<file path="config.mk">
export PLATFORM = ihp-sg13g2
export DESIGN_NAME = ram_arbiter_flat
export DESIGN_NICKNAME = d
export VERILOG_FILES = /design/src/rtl/ram_arbiter_if.sv /design/src/rtl/ram_arbiter.sv /design/src/flat_wrapper.sv
export SDC_FILE = /design/constraint.sdc
export NUM_CORES = 1
export LEC_CHECK = 0
export BUFFER_PORTS_ARGS = -buffer_cell sg13g2_buf_2
export CORE_MARGIN = 24
export CORE_UTILIZATION = 35
export CTS_CLUSTER_SIZE = 7
export DETAILED_ROUTE_END_ITERATION = 6
export PLACE_DENSITY = 0.92
export SYNTH_ARGS = -nofsm -noshare
export SYNTH_HDL_FRONTEND = slang
export SYNTH_SLANG_ARGS = --single-unit
</file>
<file path="constraint.sdc">
create_clock -name clk -period 1.3 [get_ports clk]
set_clock_uncertainty 0.1 [all_clocks]
set_input_delay 0.065 -clock clk [delete_from_list [all_inputs] [get_ports clk]]
set_output_delay 0.065 -clock clk [all_outputs]
set_load 0.05 [all_outputs]
</file>
<file path="src/rtl/ram_arbiter_if.sv">
`timescale 1ns/1ps
// ram_arbiter_if
// Bundles the two requester ports and the RAM-side signals of the
// two-port RAM arbiter.
//   slave  : arbiter view. It takes the requests and RAM read data, and
//            drives the grants, read responses and RAM controls.
//   master : environment view. It drives the requests and RAM read data.
// Per-port signals: req, we, addr, wdata, gnt, rvalid, rdata.
// RAM signals: ram_addr, ram_wdata, ram_we, ram_rdata.
interface ram_arbiter_if #(
   parameter int ADDR_WIDTH = 8,
   parameter int DATA_WIDTH = 32
);
   logic                  p0_req;
   logic                  p0_we;
   logic [ADDR_WIDTH-1:0] p0_addr;
   logic [DATA_WIDTH-1:0] p0_wdata;
   logic                  p0_gnt;
   logic                  p0_rvalid;
   logic [DATA_WIDTH-1:0] p0_rdata;

   logic                  p1_req;
   logic                  p1_we;
   logic [ADDR_WIDTH-1:0] p1_addr;
   logic [DATA_WIDTH-1:0] p1_wdata;
   logic                  p1_gnt;
   logic                  p1_rvalid;
   logic [DATA_WIDTH-1:0] p1_rdata;

   logic [ADDR_WIDTH-1:0] ram_addr;
   logic [DATA_WIDTH-1:0] ram_wdata;
   logic                  ram_we;
   logic [DATA_WIDTH-1:0] ram_rdata;

   modport slave (
      input  p0_req, p0_we, p0_addr, p0_wdata,
      input  p1_req, p1_we, p1_addr, p1_wdata,
      input  ram_rdata,
      output p0_gnt, p0_rvalid, p0_rdata,
      output p1_gnt, p1_rvalid, p1_rdata,
      output ram_addr, ram_wdata, ram_we
   );

   modport master (
      output p0_req, p0_we, p0_addr, p0_wdata,
      output p1_req, p1_we, p1_addr, p1_wdata,
      output ram_rdata,
      input  p0_gnt, p0_rvalid, p0_rdata,
      input  p1_gnt, p1_rvalid, p1_rdata,
      input  ram_addr, ram_wdata, ram_we
   );
endinterface

</file>
<file path="src/rtl/ram_arbiter.sv">
`timescale 1ns/1ps
// ram_arbiter
// Shares one single-port RAM between two req/gnt requesters. It grants at
// most one access per cycle, with round-robin fairness over bounded bursts.
// Read data comes back one cycle after the grant and is flagged by the
// issuing port's rvalid.
// Ports:
//   clk : rising-edge clock
//   rst : synchronous, active-high reset
//   bus : ram_arbiter_if.slave. It carries both requester ports and the
//         RAM addr/wdata/we/rdata.
module ram_arbiter #(
   parameter int ADDR_WIDTH = 8,
   parameter int DATA_WIDTH = 32,
   parameter int MAX_BURST  = 4
) (
   input  logic          clk,
   input  logic          rst,
   ram_arbiter_if.slave  bus
);
   localparam int             CW      = $clog2(MAX_BURST + 1);
   localparam logic [CW-1:0]  CNT_MAX = CW'(MAX_BURST);
   localparam logic [CW-1:0]  CNT_ONE = CW'(1);

   logic          last_r;      // port granted most recently
   logic [CW-1:0] cnt_r;       // consecutive grants to last_r, saturating
   logic [1:0]    rd_pend_r;   // read accepted last cycle, per port

   logic          any_s;       // at least one port is requesting
   logic          winner_s;    // port selected this cycle, valid when any_s

   // Winner selection. A lone requester always wins. On a tie, last_r keeps
   // the grant until its burst budget is used up.
   always_comb begin
      any_s    = bus.p0_req | bus.p1_req;
      winner_s = 1'b0;
      if (bus.p0_req && bus.p1_req) begin
         if (cnt_r < CNT_MAX) begin
            winner_s = last_r;
         end else begin
            winner_s = ~last_r;
         end
      end else if (bus.p1_req) begin
         winner_s = 1'b1;
      end else begin
         winner_s = 1'b0;
      end
   end

   // One-hot grants and RAM drive muxed from the winner's fields.
   // When nothing is granted, the RAM controls are driven to zero.
   always_comb begin
      bus.p0_gnt    = any_s & ~winner_s;
      bus.p1_gnt    = any_s &  winner_s;
      bus.ram_we    = 1'b0;
      bus.ram_addr  = {ADDR_WIDTH{1'b0}};
      bus.ram_wdata = {DATA_WIDTH{1'b0}};
      if (any_s) begin
         if (winner_s) begin
            bus.ram_we    = bus.p1_we;
            bus.ram_addr  = bus.p1_addr;
            bus.ram_wdata = bus.p1_wdata;
         end else begin
            bus.ram_we    = bus.p0_we;
            bus.ram_addr  = bus.p0_addr;
            bus.ram_wdata = bus.p0_wdata;
         end
      end else begin
         bus.ram_we    = 1'b0;
         bus.ram_addr  = {ADDR_WIDTH{1'b0}};
         bus.ram_wdata = {DATA_WIDTH{1'b0}};
      end
   end

   // Fairness state and pending-read tracking.
   // An idle cycle saturates cnt_r, so the next tie goes to the other port.
   always_ff @(posedge clk) begin
      if (rst) begin
         last_r    <= 1'b1;
         cnt_r     <= CNT_MAX;
         rd_pend_r <= 2'b00;
      end else if (any_s) begin
         if (winner_s == last_r) begin
            cnt_r <= (cnt_r < CNT_MAX) ? (cnt_r + CNT_ONE) : CNT_MAX;
         end else begin
            last_r <= winner_s;
            cnt_r  <= CNT_ONE;
         end
         rd_pend_r[0] <= bus.p0_gnt & ~bus.p0_we;
         rd_pend_r[1] <= bus.p1_gnt & ~bus.p1_we;
      end else begin
         cnt_r     <= CNT_MAX;
         rd_pend_r <= 2'b00;
      end
   end

   // Read responses. rvalid is masked while rst is high, so a read accepted
   // just before reset is never reported.
   always_comb begin
      bus.p0_rvalid = rd_pend_r[0] & ~rst;
      bus.p1_rvalid = rd_pend_r[1] & ~rst;
      bus.p0_rdata  = bus.ram_rdata;
      bus.p1_rdata  = bus.ram_rdata;
   end
endmodule

</file>
<file path="src/flat_wrapper.sv">
// flat-port wrapper written by rule: the top's interface ports become plain ports
module ram_arbiter_flat 
#(
   parameter int ADDR_WIDTH = 8,
   parameter int DATA_WIDTH = 32,
   parameter int MAX_BURST  = 4
)
  (clk, rst, bus_p0_req, bus_p0_we, bus_p0_addr, bus_p0_wdata, bus_p1_req, bus_p1_we, bus_p1_addr, bus_p1_wdata, bus_ram_rdata, bus_p0_gnt, bus_p0_rvalid, bus_p0_rdata, bus_p1_gnt, bus_p1_rvalid, bus_p1_rdata, bus_ram_addr, bus_ram_wdata, bus_ram_we);
  ram_arbiter_if #(.ADDR_WIDTH(ADDR_WIDTH), .DATA_WIDTH(DATA_WIDTH)) bus_i ();
  input  logic clk;
  input  logic rst;
  input wire logic [$bits(bus_i.p0_req)-1:0] bus_p0_req;
  input wire logic [$bits(bus_i.p0_we)-1:0] bus_p0_we;
  input wire logic [$bits(bus_i.p0_addr)-1:0] bus_p0_addr;
  input wire logic [$bits(bus_i.p0_wdata)-1:0] bus_p0_wdata;
  input wire logic [$bits(bus_i.p1_req)-1:0] bus_p1_req;
  input wire logic [$bits(bus_i.p1_we)-1:0] bus_p1_we;
  input wire logic [$bits(bus_i.p1_addr)-1:0] bus_p1_addr;
  input wire logic [$bits(bus_i.p1_wdata)-1:0] bus_p1_wdata;
  input wire logic [$bits(bus_i.ram_rdata)-1:0] bus_ram_rdata;
  output wire logic [$bits(bus_i.p0_gnt)-1:0] bus_p0_gnt;
  output wire logic [$bits(bus_i.p0_rvalid)-1:0] bus_p0_rvalid;
  output wire logic [$bits(bus_i.p0_rdata)-1:0] bus_p0_rdata;
  output wire logic [$bits(bus_i.p1_gnt)-1:0] bus_p1_gnt;
  output wire logic [$bits(bus_i.p1_rvalid)-1:0] bus_p1_rvalid;
  output wire logic [$bits(bus_i.p1_rdata)-1:0] bus_p1_rdata;
  output wire logic [$bits(bus_i.ram_addr)-1:0] bus_ram_addr;
  output wire logic [$bits(bus_i.ram_wdata)-1:0] bus_ram_wdata;
  output wire logic [$bits(bus_i.ram_we)-1:0] bus_ram_we;
  assign bus_i.p0_req = bus_p0_req;
  assign bus_i.p0_we = bus_p0_we;
  assign bus_i.p0_addr = bus_p0_addr;
  assign bus_i.p0_wdata = bus_p0_wdata;
  assign bus_i.p1_req = bus_p1_req;
  assign bus_i.p1_we = bus_p1_we;
  assign bus_i.p1_addr = bus_p1_addr;
  assign bus_i.p1_wdata = bus_p1_wdata;
  assign bus_i.ram_rdata = bus_ram_rdata;
  assign bus_p0_gnt = bus_i.p0_gnt;
  assign bus_p0_rvalid = bus_i.p0_rvalid;
  assign bus_p0_rdata = bus_i.p0_rdata;
  assign bus_p1_gnt = bus_i.p1_gnt;
  assign bus_p1_rvalid = bus_i.p1_rvalid;
  assign bus_p1_rdata = bus_i.p1_rdata;
  assign bus_ram_addr = bus_i.ram_addr;
  assign bus_ram_wdata = bus_i.ram_wdata;
  assign bus_ram_we = bus_i.ram_we;
  ram_arbiter #(.ADDR_WIDTH(ADDR_WIDTH), .DATA_WIDTH(DATA_WIDTH), .MAX_BURST(MAX_BURST)) u_core (.clk(clk), .rst(rst), .bus(bus_i));
endmodule
</file>
==> impl_metrics.env, run 1 <==
export IMPL_status="finished with violations"
export IMPL_violations="hold timing"
export IMPL_h_tree_depth=1
export IMPL_tightest_slew_ns=0.159
export IMPL_cp_common_cell="buf_4"
export IMPL_cts_root_buf="buf_4"
export IMPL_clock_path_buffers=2
export IMPL_slowest_stage="dfrbpq_2"
export IMPL_synth_warnings=1
export IMPL_slew_headroom_pct=93.6
export IMPL_ys_top_cells_by_area="a21o_1 (20%), buf_1 (19%), a21oi_1 (16%), nand2_1 (12%), dfrbpq_1 (11%)"
export IMPL_timing_rr_start="u_core.cnt_r[2]"
export IMPL_nets=465
export IMPL_track_usage_pct=6.54
export IMPL_vias=1852
export IMPL_grt_max_degree=9
export IMPL_path_cells="xor2_1, buf_4, buf_4, a21oi_1, a21o_1, buf_4"
export IMPL_drtIter0Drc=163
export IMPL_cts_tree="built"
export IMPL_startpoint_type="flip-flop"
export IMPL_die_area_sq_um=18000
export IMPL_finalPower_uw=1190
export IMPL_io_buffers=130
export IMPL_synth_top_area_cell="a21o_1"
export IMPL_yosysMostFrequentCell="buf_1"
export IMPL_layout_setup_ws_ns=0.0383
export IMPL_clkTransAtPathRegs_ns=0.03
export IMPL_ir_drop_mv=2.94
export IMPL_core_sq_um=7150
export IMPL_tap_cell_count=0
export IMPL_grt_first_pass_wirelength_um=13000
export IMPL_p_leak_uw=0.242
export IMPL_rsz0062_at_grt="true"
export IMPL_hold_class="in2reg"
export IMPL_setup_worst_path_start="u_core.cnt_r[2]"
export IMPL_seq_area_frac_synth_pct=11.3
export IMPL_syn_area_sq_um=2610
export IMPL_synth_distinct_cells=21
export IMPL_die_h_um=134
export IMPL_r2r_cells=5
export IMPL_synth_top_area_share_pct=20.0
export IMPL_setup_violations_final=0
export IMPL_synthCells=250
export IMPL_cap_violations=0
export IMPL_firstDrtPassIters=4
export IMPL_power_density_nw_per_um2=319
export IMPL_grt_use_metal2_pct=18.3
export IMPL_drc_errors=0
export IMPL_cts_inserted_buffers=3
export IMPL_pre_cts_ws_ns=0.0227
export IMPL_antenna_cells=0
export IMPL_worstSetupPathType="reg2out"
export IMPL_syn_to_final_growth_pct=43.1
export IMPL_crit_buf_inv=3
export IMPL_path_depth=6
export IMPL_gr_total_overflow=0
export IMPL_slowest_delay_ns=0.21
export IMPL_drive_gt1_share_pct=43.2
export IMPL_drt_antenna_violating_nets=0
export IMPL_use_metal3_pct=8.85
export IMPL_grt_busiest_layer="Metal2"
export IMPL_synth_area_per_cell_sq_um=10.4
export IMPL_clock_latency_ns=0.16
export IMPL_hpwl_um=8170
export IMPL_path_max_fanout=8
export IMPL_fmax_ghz=0.793
export IMPL_whs_ns=-0.0000456
export IMPL_num_rows=22
export IMPL_die_width_um=134
export IMPL_worstSetupEndpointType="output port"
export IMPL_synth_common_cells="buf_1 (70), a21oi_1 (47), nand2_1 (42)"
export IMPL_final_max_slew_viol_count=0
export IMPL_r2r_end="u_core.rd_pend_r[0]"
export IMPL_avgViaCountPerCell=5.37
export IMPL_crit_family="buffers and inverters"
export IMPL_initial_core_util_pct=36.5
export IMPL_ys_flop_type="dfrbpq_1"
export IMPL_grt_util_metal4_pct=0.182
export IMPL_post_route_period_util_pct=97.1
export IMPL_io_pins=227
export IMPL_final_hold_violation_count=1
export IMPL_endpoint="bus_ram_wdata[24]"
export IMPL_drv_fanout=0
export IMPL_antenna_found_initial=0
export IMPL_period_minus_slack_ns=1.26
export IMPL_wl_um=9800
export IMPL_cp_arrival_ns=1.10
export IMPL_crit_required_ns=1.13
export IMPL_r2r_slack_ns=0.36
export IMPL_wl_per_cell_um=28.4
export IMPL_gp_congestion=0.615
export IMPL_postSynthRegisterBits=6
export IMPL_grt_pass1_vias=1769
export IMPL_cts_sinks=6
-- worst min-delay path by stage --
| stage | start | to | slack (ns) | cells past startpoint |
|---|---|---|---|---|
| CTS | bus_p0_we | u_core.rd_pend_r[0] | 0.0002 | 3 |
| global placement | bus_ram_rdata[0] | bus_p0_rdata[0] | 0.03 | 0 |
| floorplan | rst | u_core.cnt_r[1] | 0.03 | 1 |
| detailed placement | bus_ram_rdata[0] | bus_p0_rdata[0] | 0.03 | 0 |
| global route | bus_p0_we | u_core.rd_pend_r[0] | 0.007 | 3 |
| finish | bus_p0_we | u_core.rd_pend_r[0] | -0.00005 | 3 |
-- repair_timing --
item | in CTS | in global routing
setup buffers | 3 | 3
gates resized for setup | 20 | 40
endpoints found under the setup margin | 32 | 37
pin swaps | 0 | 4
hold buffers | 0 | 0
-- layout make-up --
cell class                 count  area (sq um)
multi-input combinational    156          1540
tie                            6          43.5
inverter                       4          21.8
sequential                     6           298
timing repair buffer         170          1790
fill                         440          3410
clock buffer                   3          43.5
-- layout by cell type, fill, tap and decap left out, drive strengths merged --
master	instances
and2	4
nor4	2
inv	4
o21ai	2
nand2b	3
dfrbpq	6
nand3b	2
tiehi	6
mux2	1
nand2	42
a21oi	47
xnor2	2
a221oi	2
nor3	1
xor2	1
nor2b	3
a21o	41
nor2	3
buf	173
-- per-layer routing --
layer   wire length [um]  up-vias  share of wire, %
Metal5                 0        -                 0
Metal4               230        0               2.3
Metal3              3730       64                38
Metal2              5840      823                60
Metal1                 -      965                 -
-- kinds of logic (layout without fill, tap and decap cells) --
kind of cell / after synthesis / count (layout) / share of synthesized area (%)
AOI/OAI and AO/OA: 92 / 92 / 38.1
xor gates and xnor gates: 3 / 3 / 1.67
buffers and inverters: 87 / 177 / 29.8
DFF: 6 / 6 / 11.3
muxes: 1 / 1 / 0.695
other: 1 / 6 / 0.278
and+or+nand+nor: 60 / 60 / 18.2
-- sequential cells by signal (all words and copies together) (netlist names) --
register	cells
u_core.rd_pend_r	2
u_core.last_r	1
u_core.cnt_r	3
-- report_power, final --
part	total, uW	internal [uW]	switching (uW)
Clock	125	83.9	41.4
Sequential	266	259	6.78
Combinational	800	340	460
-- worst reg2reg max path: cells and delay by family (launching register included) --
kind | cells | stage delay, ns
simple gates | 1 | 0.08
compound gates | 1 | 0.08
xor+xnor | 1 | 0.14
flops | 1 | 0.21
buf+inv | 2 | 0.20
-- stage by stage --
stage | instance area, sq um | TNS, ns | std cells | utilization (%)
6_report | 3730 | 0 | 345 | 52.3
5_1_grt | 3730 | -0.111 | 345 | 52.3
4_1_cts | 3470 | 0 | 342 | 48.5
3_5_place_dp | 3320 | 0 | 336 | 46.5
3_3_place_gp | 3310 | 0 | 335 | 46.4
2_1_floorplan | 2650 | 0 | 255 | -
Power figures use the tool's default switching activity.
==> run 2: changes to the inputs <==
- REMOVE_ABC_BUFFERS: default -> 1
==> run 2 against run 1 <==
The flow now finishes without violations. Power is 6.0% higher. Wire length is 30% higher. Critical path type unchanged. Sequential share of layout area is 0.36 points lower. Clock power is 3% higher. Largest power group unchanged.
==> impl_metrics.env, run 2 (same netlist as run 1, synthesis figures left out) <==
export IMPL_status="complete, no violations"
export IMPL_slowest_delay_ns=0.20
export IMPL_worstSetupEndpointType="output port"
export IMPL_clock_path_buffers=2
export IMPL_hp_start="bus_ram_rdata[10]"
export IMPL_startpoint_type="flip-flop"
export IMPL_grt_first_pass_wirelength_um=15900
export IMPL_cts_tree="built"
export IMPL_io_pins=227
export IMPL_whs_ns=0.0304
export IMPL_cts_root_buf="buf_4"
export IMPL_fill_cells=434
export IMPL_track_usage_pct=8.54
export IMPL_nets=465
export IMPL_drt_antenna_violating_nets=0
export IMPL_clock_latency_ns=0.16
export IMPL_final_max_slew_viol_count=0
export IMPL_wl_per_cell_um=36.8
export IMPL_gp_congestion=0.586
export IMPL_period_minus_slack_ns=1.28
export IMPL_fmax_ghz=0.781
export IMPL_largest_reg_flops=3
export IMPL_syn_to_final_growth_pct=49.9
export IMPL_pre_cts_ws_ns=-0.0525
export IMPL_p_leak_uw=0.235
export IMPL_drtIter0Drc=167
export IMPL_dp_cells=334
export IMPL_num_rows=22
export IMPL_hpwl_um=10400
export IMPL_tightest_slew_ns=0.195
export IMPL_hold_class="in2out"
export IMPL_r2r_cells=5
export IMPL_io_buffers=130
export IMPL_avgViaCountPerCell=6.11
export IMPL_mostFrequentLayoutCell="buf_2"
export IMPL_setup_violations_final=0
export IMPL_die_h_um=134
export IMPL_grt_max_degree=9
export IMPL_gr_total_overflow=0
export IMPL_ir_drop_mv=11.9
export IMPL_final_cell_mix="buf_2 (105), nand2_1 (42), a21o_1 (41)"
export IMPL_hold_path_endpoint="bus_p0_rdata[10]"
export IMPL_wl_um=12700
export IMPL_clkTransAtPathRegs_ns=0.03
export IMPL_h_tree_depth=1
export IMPL_r2r_end="u_core.cnt_r[0]"
export IMPL_drc_errors=0
export IMPL_slew_headroom_pct=92.2
export IMPL_whs_path_depth=0
export IMPL_post_route_util_pct=54.7
export IMPL_worstSetupPathType="reg2out"
export IMPL_cap_violations=0
export IMPL_layout_setup_ws_ns=0.0199
export IMPL_final_area_sq_um=3910
export IMPL_cts_sinks=6
export IMPL_drv_fanout=0
export IMPL_die_width_um=134
export IMPL_largest_register="u_core.cnt_r"
export IMPL_grt_pass1_vias=1949
export IMPL_tap_cell_count=0
export IMPL_top_regs="u_core.cnt_r x3, u_core.rd_pend_r x2, u_core.last_r x1"
export IMPL_final_cells=345
export IMPL_crit_required_ns=1.13
export IMPL_crit_buf_inv=4
export IMPL_core_sq_um=7150
export IMPL_cts_inserted_buffers=3
export IMPL_cp_common_cell="buf_8"
export IMPL_vias=2107
export IMPL_antenna_cells=0
export IMPL_cp_arrival_ns=1.12
export IMPL_timing_rr_start="u_core.cnt_r[2]"
export IMPL_rsz0062_at_grt="true"
export IMPL_slowest_stage="dfrbpq_2"
export IMPL_final_hold_violation_count=0
export IMPL_power_density_nw_per_um2=323
export IMPL_setup_worst_path_start="u_core.cnt_r[2]"
export IMPL_firstDrtPassIters=4
export IMPL_path_cells="xor2_1, buf_2, buf_8, buf_16, a21oi_2, a21o_1, buf_8"
export IMPL_path_max_fanout=8
export IMPL_crit_family="buffers and inverters"
export IMPL_place_area_sq_um=3330
export IMPL_antenna_found_initial=0
export IMPL_drive_gt1_share_pct=46.4
export IMPL_initial_core_util_pct=36.5
export IMPL_die_area_sq_um=18000
export IMPL_r2r_slack_ns=0.31
export IMPL_post_route_period_util_pct=98.5
[run 2: how the worst max path moves through the flow]
stage	endpoint	slack, ns	cells past startpoint
4_1_cts	bus_ram_wdata[8]	-0.004	7
3_3_place_gp	bus_ram_addr[2]	0.11	6
2_1_floorplan	u_core.rd_pend_r[0]	-0.83	3
5_1_grt	bus_ram_wdata[12]	-0.04	7
6_report	bus_ram_wdata[5]	0.02	7
3_5_place_dp	bus_ram_wdata[8]	-0.05	7
[run 2: layout make-up]
class / count / area [sq um] / share of cell area, %
timing repair buffer: 170 / 1910 / 49.0
multi-input combinational: 156 / 1590 / 40.6
sequential: 6 / 298 / 7.61
clock buffer: 3 / 43.5 / 1.11
tie: 6 / 43.5 / 1.11
inverter: 4 / 21.8 / 0.557
[run 2: what timing repair did]
action | 4_1_cts | 5_1_grt
endpoints found under the setup margin | 41 | 39
endpoints found under the hold margin | 3 | 0
hold buffers | 3 | 0
gates resized for setup | 20 | 51
pin swaps | 1 | 1
setup buffers | 4 | 1
[run 2: metrics by stage]
step                setup TNS (ns)  total power, uW
finish                           0             1260
global route                -0.579             1320
CTS                       -0.00381             1120
detailed placement          -0.334              953
global placement                 0              936
floorplan                   -32.61              657
[run 2: power by group]
group          switching (uW)  internal, uW
combinational             482           388
sequential               5.14           259
clock                    44.7          84.0
total                     531           731
[run 2: per-layer routing]
metal,vias to the layer above,track usage (%),routed length [um],share of wire (%)
Metal1,964,-,-,-
Metal5,-,3.37,1200,9.4
Metal4,35,0,540,4.3
Metal3,132,12.9,5070,40
Metal2,976,18.1,5890,46
==> run 3: changes to the inputs <==
- CORE_ASPECT_RATIO: default -> 0.7
==> run 3 against run 2 <==
Register-to-register slack gained 0.07 ns. Clock-buffer cell count did not move. Sequential share of layout area is 0.30 points higher. Power is 3.5% lower. Largest power group unchanged.
==> impl_metrics.env, run 3 (same netlist as run 1, synthesis figures left out) <==
export IMPL_status="complete, no violations"
export IMPL_slew_headroom_pct=93.0
export IMPL_drtIter0Drc=98
export IMPL_hold_class="in2reg"
export IMPL_cp_arrival_ns=1.09
export IMPL_rsz0062_at_grt="true"
export IMPL_path_max_fanout=8
export IMPL_r2r_slack_ns=0.38
export IMPL_post_route_period_util_pct=96.3
export IMPL_gp_congestion=0.598
export IMPL_cap_violations=0
export IMPL_syn_to_final_growth_pct=44.2
export IMPL_post_route_util_pct=53.8
export IMPL_drive_gt1_share_pct=45.0
export IMPL_clock_path_buffers=2
export IMPL_worstSetupPathType="reg2out"
export IMPL_grt_first_pass_wirelength_um=16600
export IMPL_mostFrequentLayoutCell="buf_2"
export IMPL_grt_max_degree=9
export IMPL_die_h_um=120
export IMPL_io_pins=227
export IMPL_grt_pass1_vias=1965
export IMPL_wl_metal4_um=486
export IMPL_crit_buf_inv=3
export IMPL_setup_violations_final=0
export IMPL_wl_metal2_um=5330
export IMPL_tightest_slew_ns=0.176
export IMPL_drt_antenna_violating_nets=0
export IMPL_num_rows=18
export IMPL_gr_total_overflow=0
export IMPL_cts_sinks=6
export IMPL_largest_reg_flops=3
export IMPL_multiInputGateArea_sq_um=1570
export IMPL_period_minus_slack_ns=1.25
export IMPL_track_usage_pct=9.01
export IMPL_cts_tree="built"
export IMPL_ir_drop_mv=2.72
export IMPL_startpoint_type="flip-flop"
export IMPL_nets=460
export IMPL_antenna_found_initial=0
export IMPL_largest_register="u_core.cnt_r"
export IMPL_crit_required_ns=1.13
export IMPL_tap_cell_count=0
export IMPL_firstDrtPassIters=4
export IMPL_final_cell_mix="buf_2 (98), nand2_1 (42), a21o_1 (41)"
export IMPL_initial_core_util_pct=37.3
export IMPL_die_width_um=151
export IMPL_worstSetupEndpointType="output port"
export IMPL_fmax_ghz=0.799
export IMPL_io_buffers=130
export IMPL_h_tree_depth=1
export IMPL_wl_per_cell_um=38.2
export IMPL_crit_family="buffers and inverters"
export IMPL_dr_wl_metal3_um=5880
export IMPL_setup_tns_ns=0
export IMPL_clkTransAtPathRegs_ns=0.03
export IMPL_drc_errors=0
export IMPL_final_max_slew_viol_count=0
export IMPL_seq_area_sq_um=298
export IMPL_core_sq_um=6990
export IMPL_hpwl_um=10900
export IMPL_slowest_stage="dfrbpq_2"
export IMPL_p_leak_uw=0.233
export IMPL_antenna_cells=0
export IMPL_vias=2112
export IMPL_fill_cells=416
export IMPL_slowest_delay_ns=0.21
export IMPL_top_regs="u_core.cnt_r x3, u_core.rd_pend_r x2, u_core.last_r x1"
export IMPL_power_density_nw_per_um2=324
export IMPL_cts_inserted_buffers=3
export IMPL_clock_latency_ns=0.16
export IMPL_cts_root_buf="buf_4"
export IMPL_drv_fanout=0
export IMPL_die_area_sq_um=18200
export IMPL_finalPower_uw=1220
export IMPL_path_cells="xor2_1, buf_2, buf_8, a21oi_1, a21o_1, buf_4"
export IMPL_avgViaCountPerCell=6.21
export IMPL_wl_um=13000
export IMPL_final_hold_violation_count=0
export IMPL_whs_ns=0.00597
run 3: metal layers:
layer	track usage, %	share of wire, %
Metal3	15.0	45
Metal2	17.2	41
Metal5	3.61	9.9
Metal4	0	3.7
run 3: cell type report:
cell class              instances  area share, %
multi-input cells             156           41.7
clock buffers                   3           1.16
repair buffers                165           47.5
inverters                       4          0.579
flip-flops and latches          6           7.91
tie cells                       6           1.16
run 3: power by group:
group          internal [uW]  switching [uW]  total (uW)
registers                259            6.18         265
clock network           84.0            43.2         127
logic                    354             472         826
total                    697             522        1220
run 3: path summary, 6_finish.rpt:
path / from / endpoint / depth (start not counted)
max: u_core.cnt_r[2] / bus_ram_wdata[13] / 6
min: rst / u_core.cnt_r[1] / 2
max reg2reg: u_core.cnt_r[2] / u_core.cnt_r[0] / 4
min reg2reg: u_core.cnt_r[2] / u_core.cnt_r[1] / 1
run 3: stage by stage:
stage               instance area (sq um)  setup slack (ns)  cells
detailed placement                   3330            0.0339    333
CTS                                  3530           0.00193    339
global route                         3760           -0.0127    340
global placement                     3330             0.127    333
finish                               3760            0.0483    340
floorplan                            1890            -0.828    172
run 3: timing repair:
item                                    4_1_cts  5_1_grt
hold endpoints to repair                      2        0
gates resized for setup                      25       37
gates cloned                                  0        0
endpoints found under the setup margin       33       39
setup buffers                                 1        1
hold buffers                                  2        0
pin swaps                                     1        1
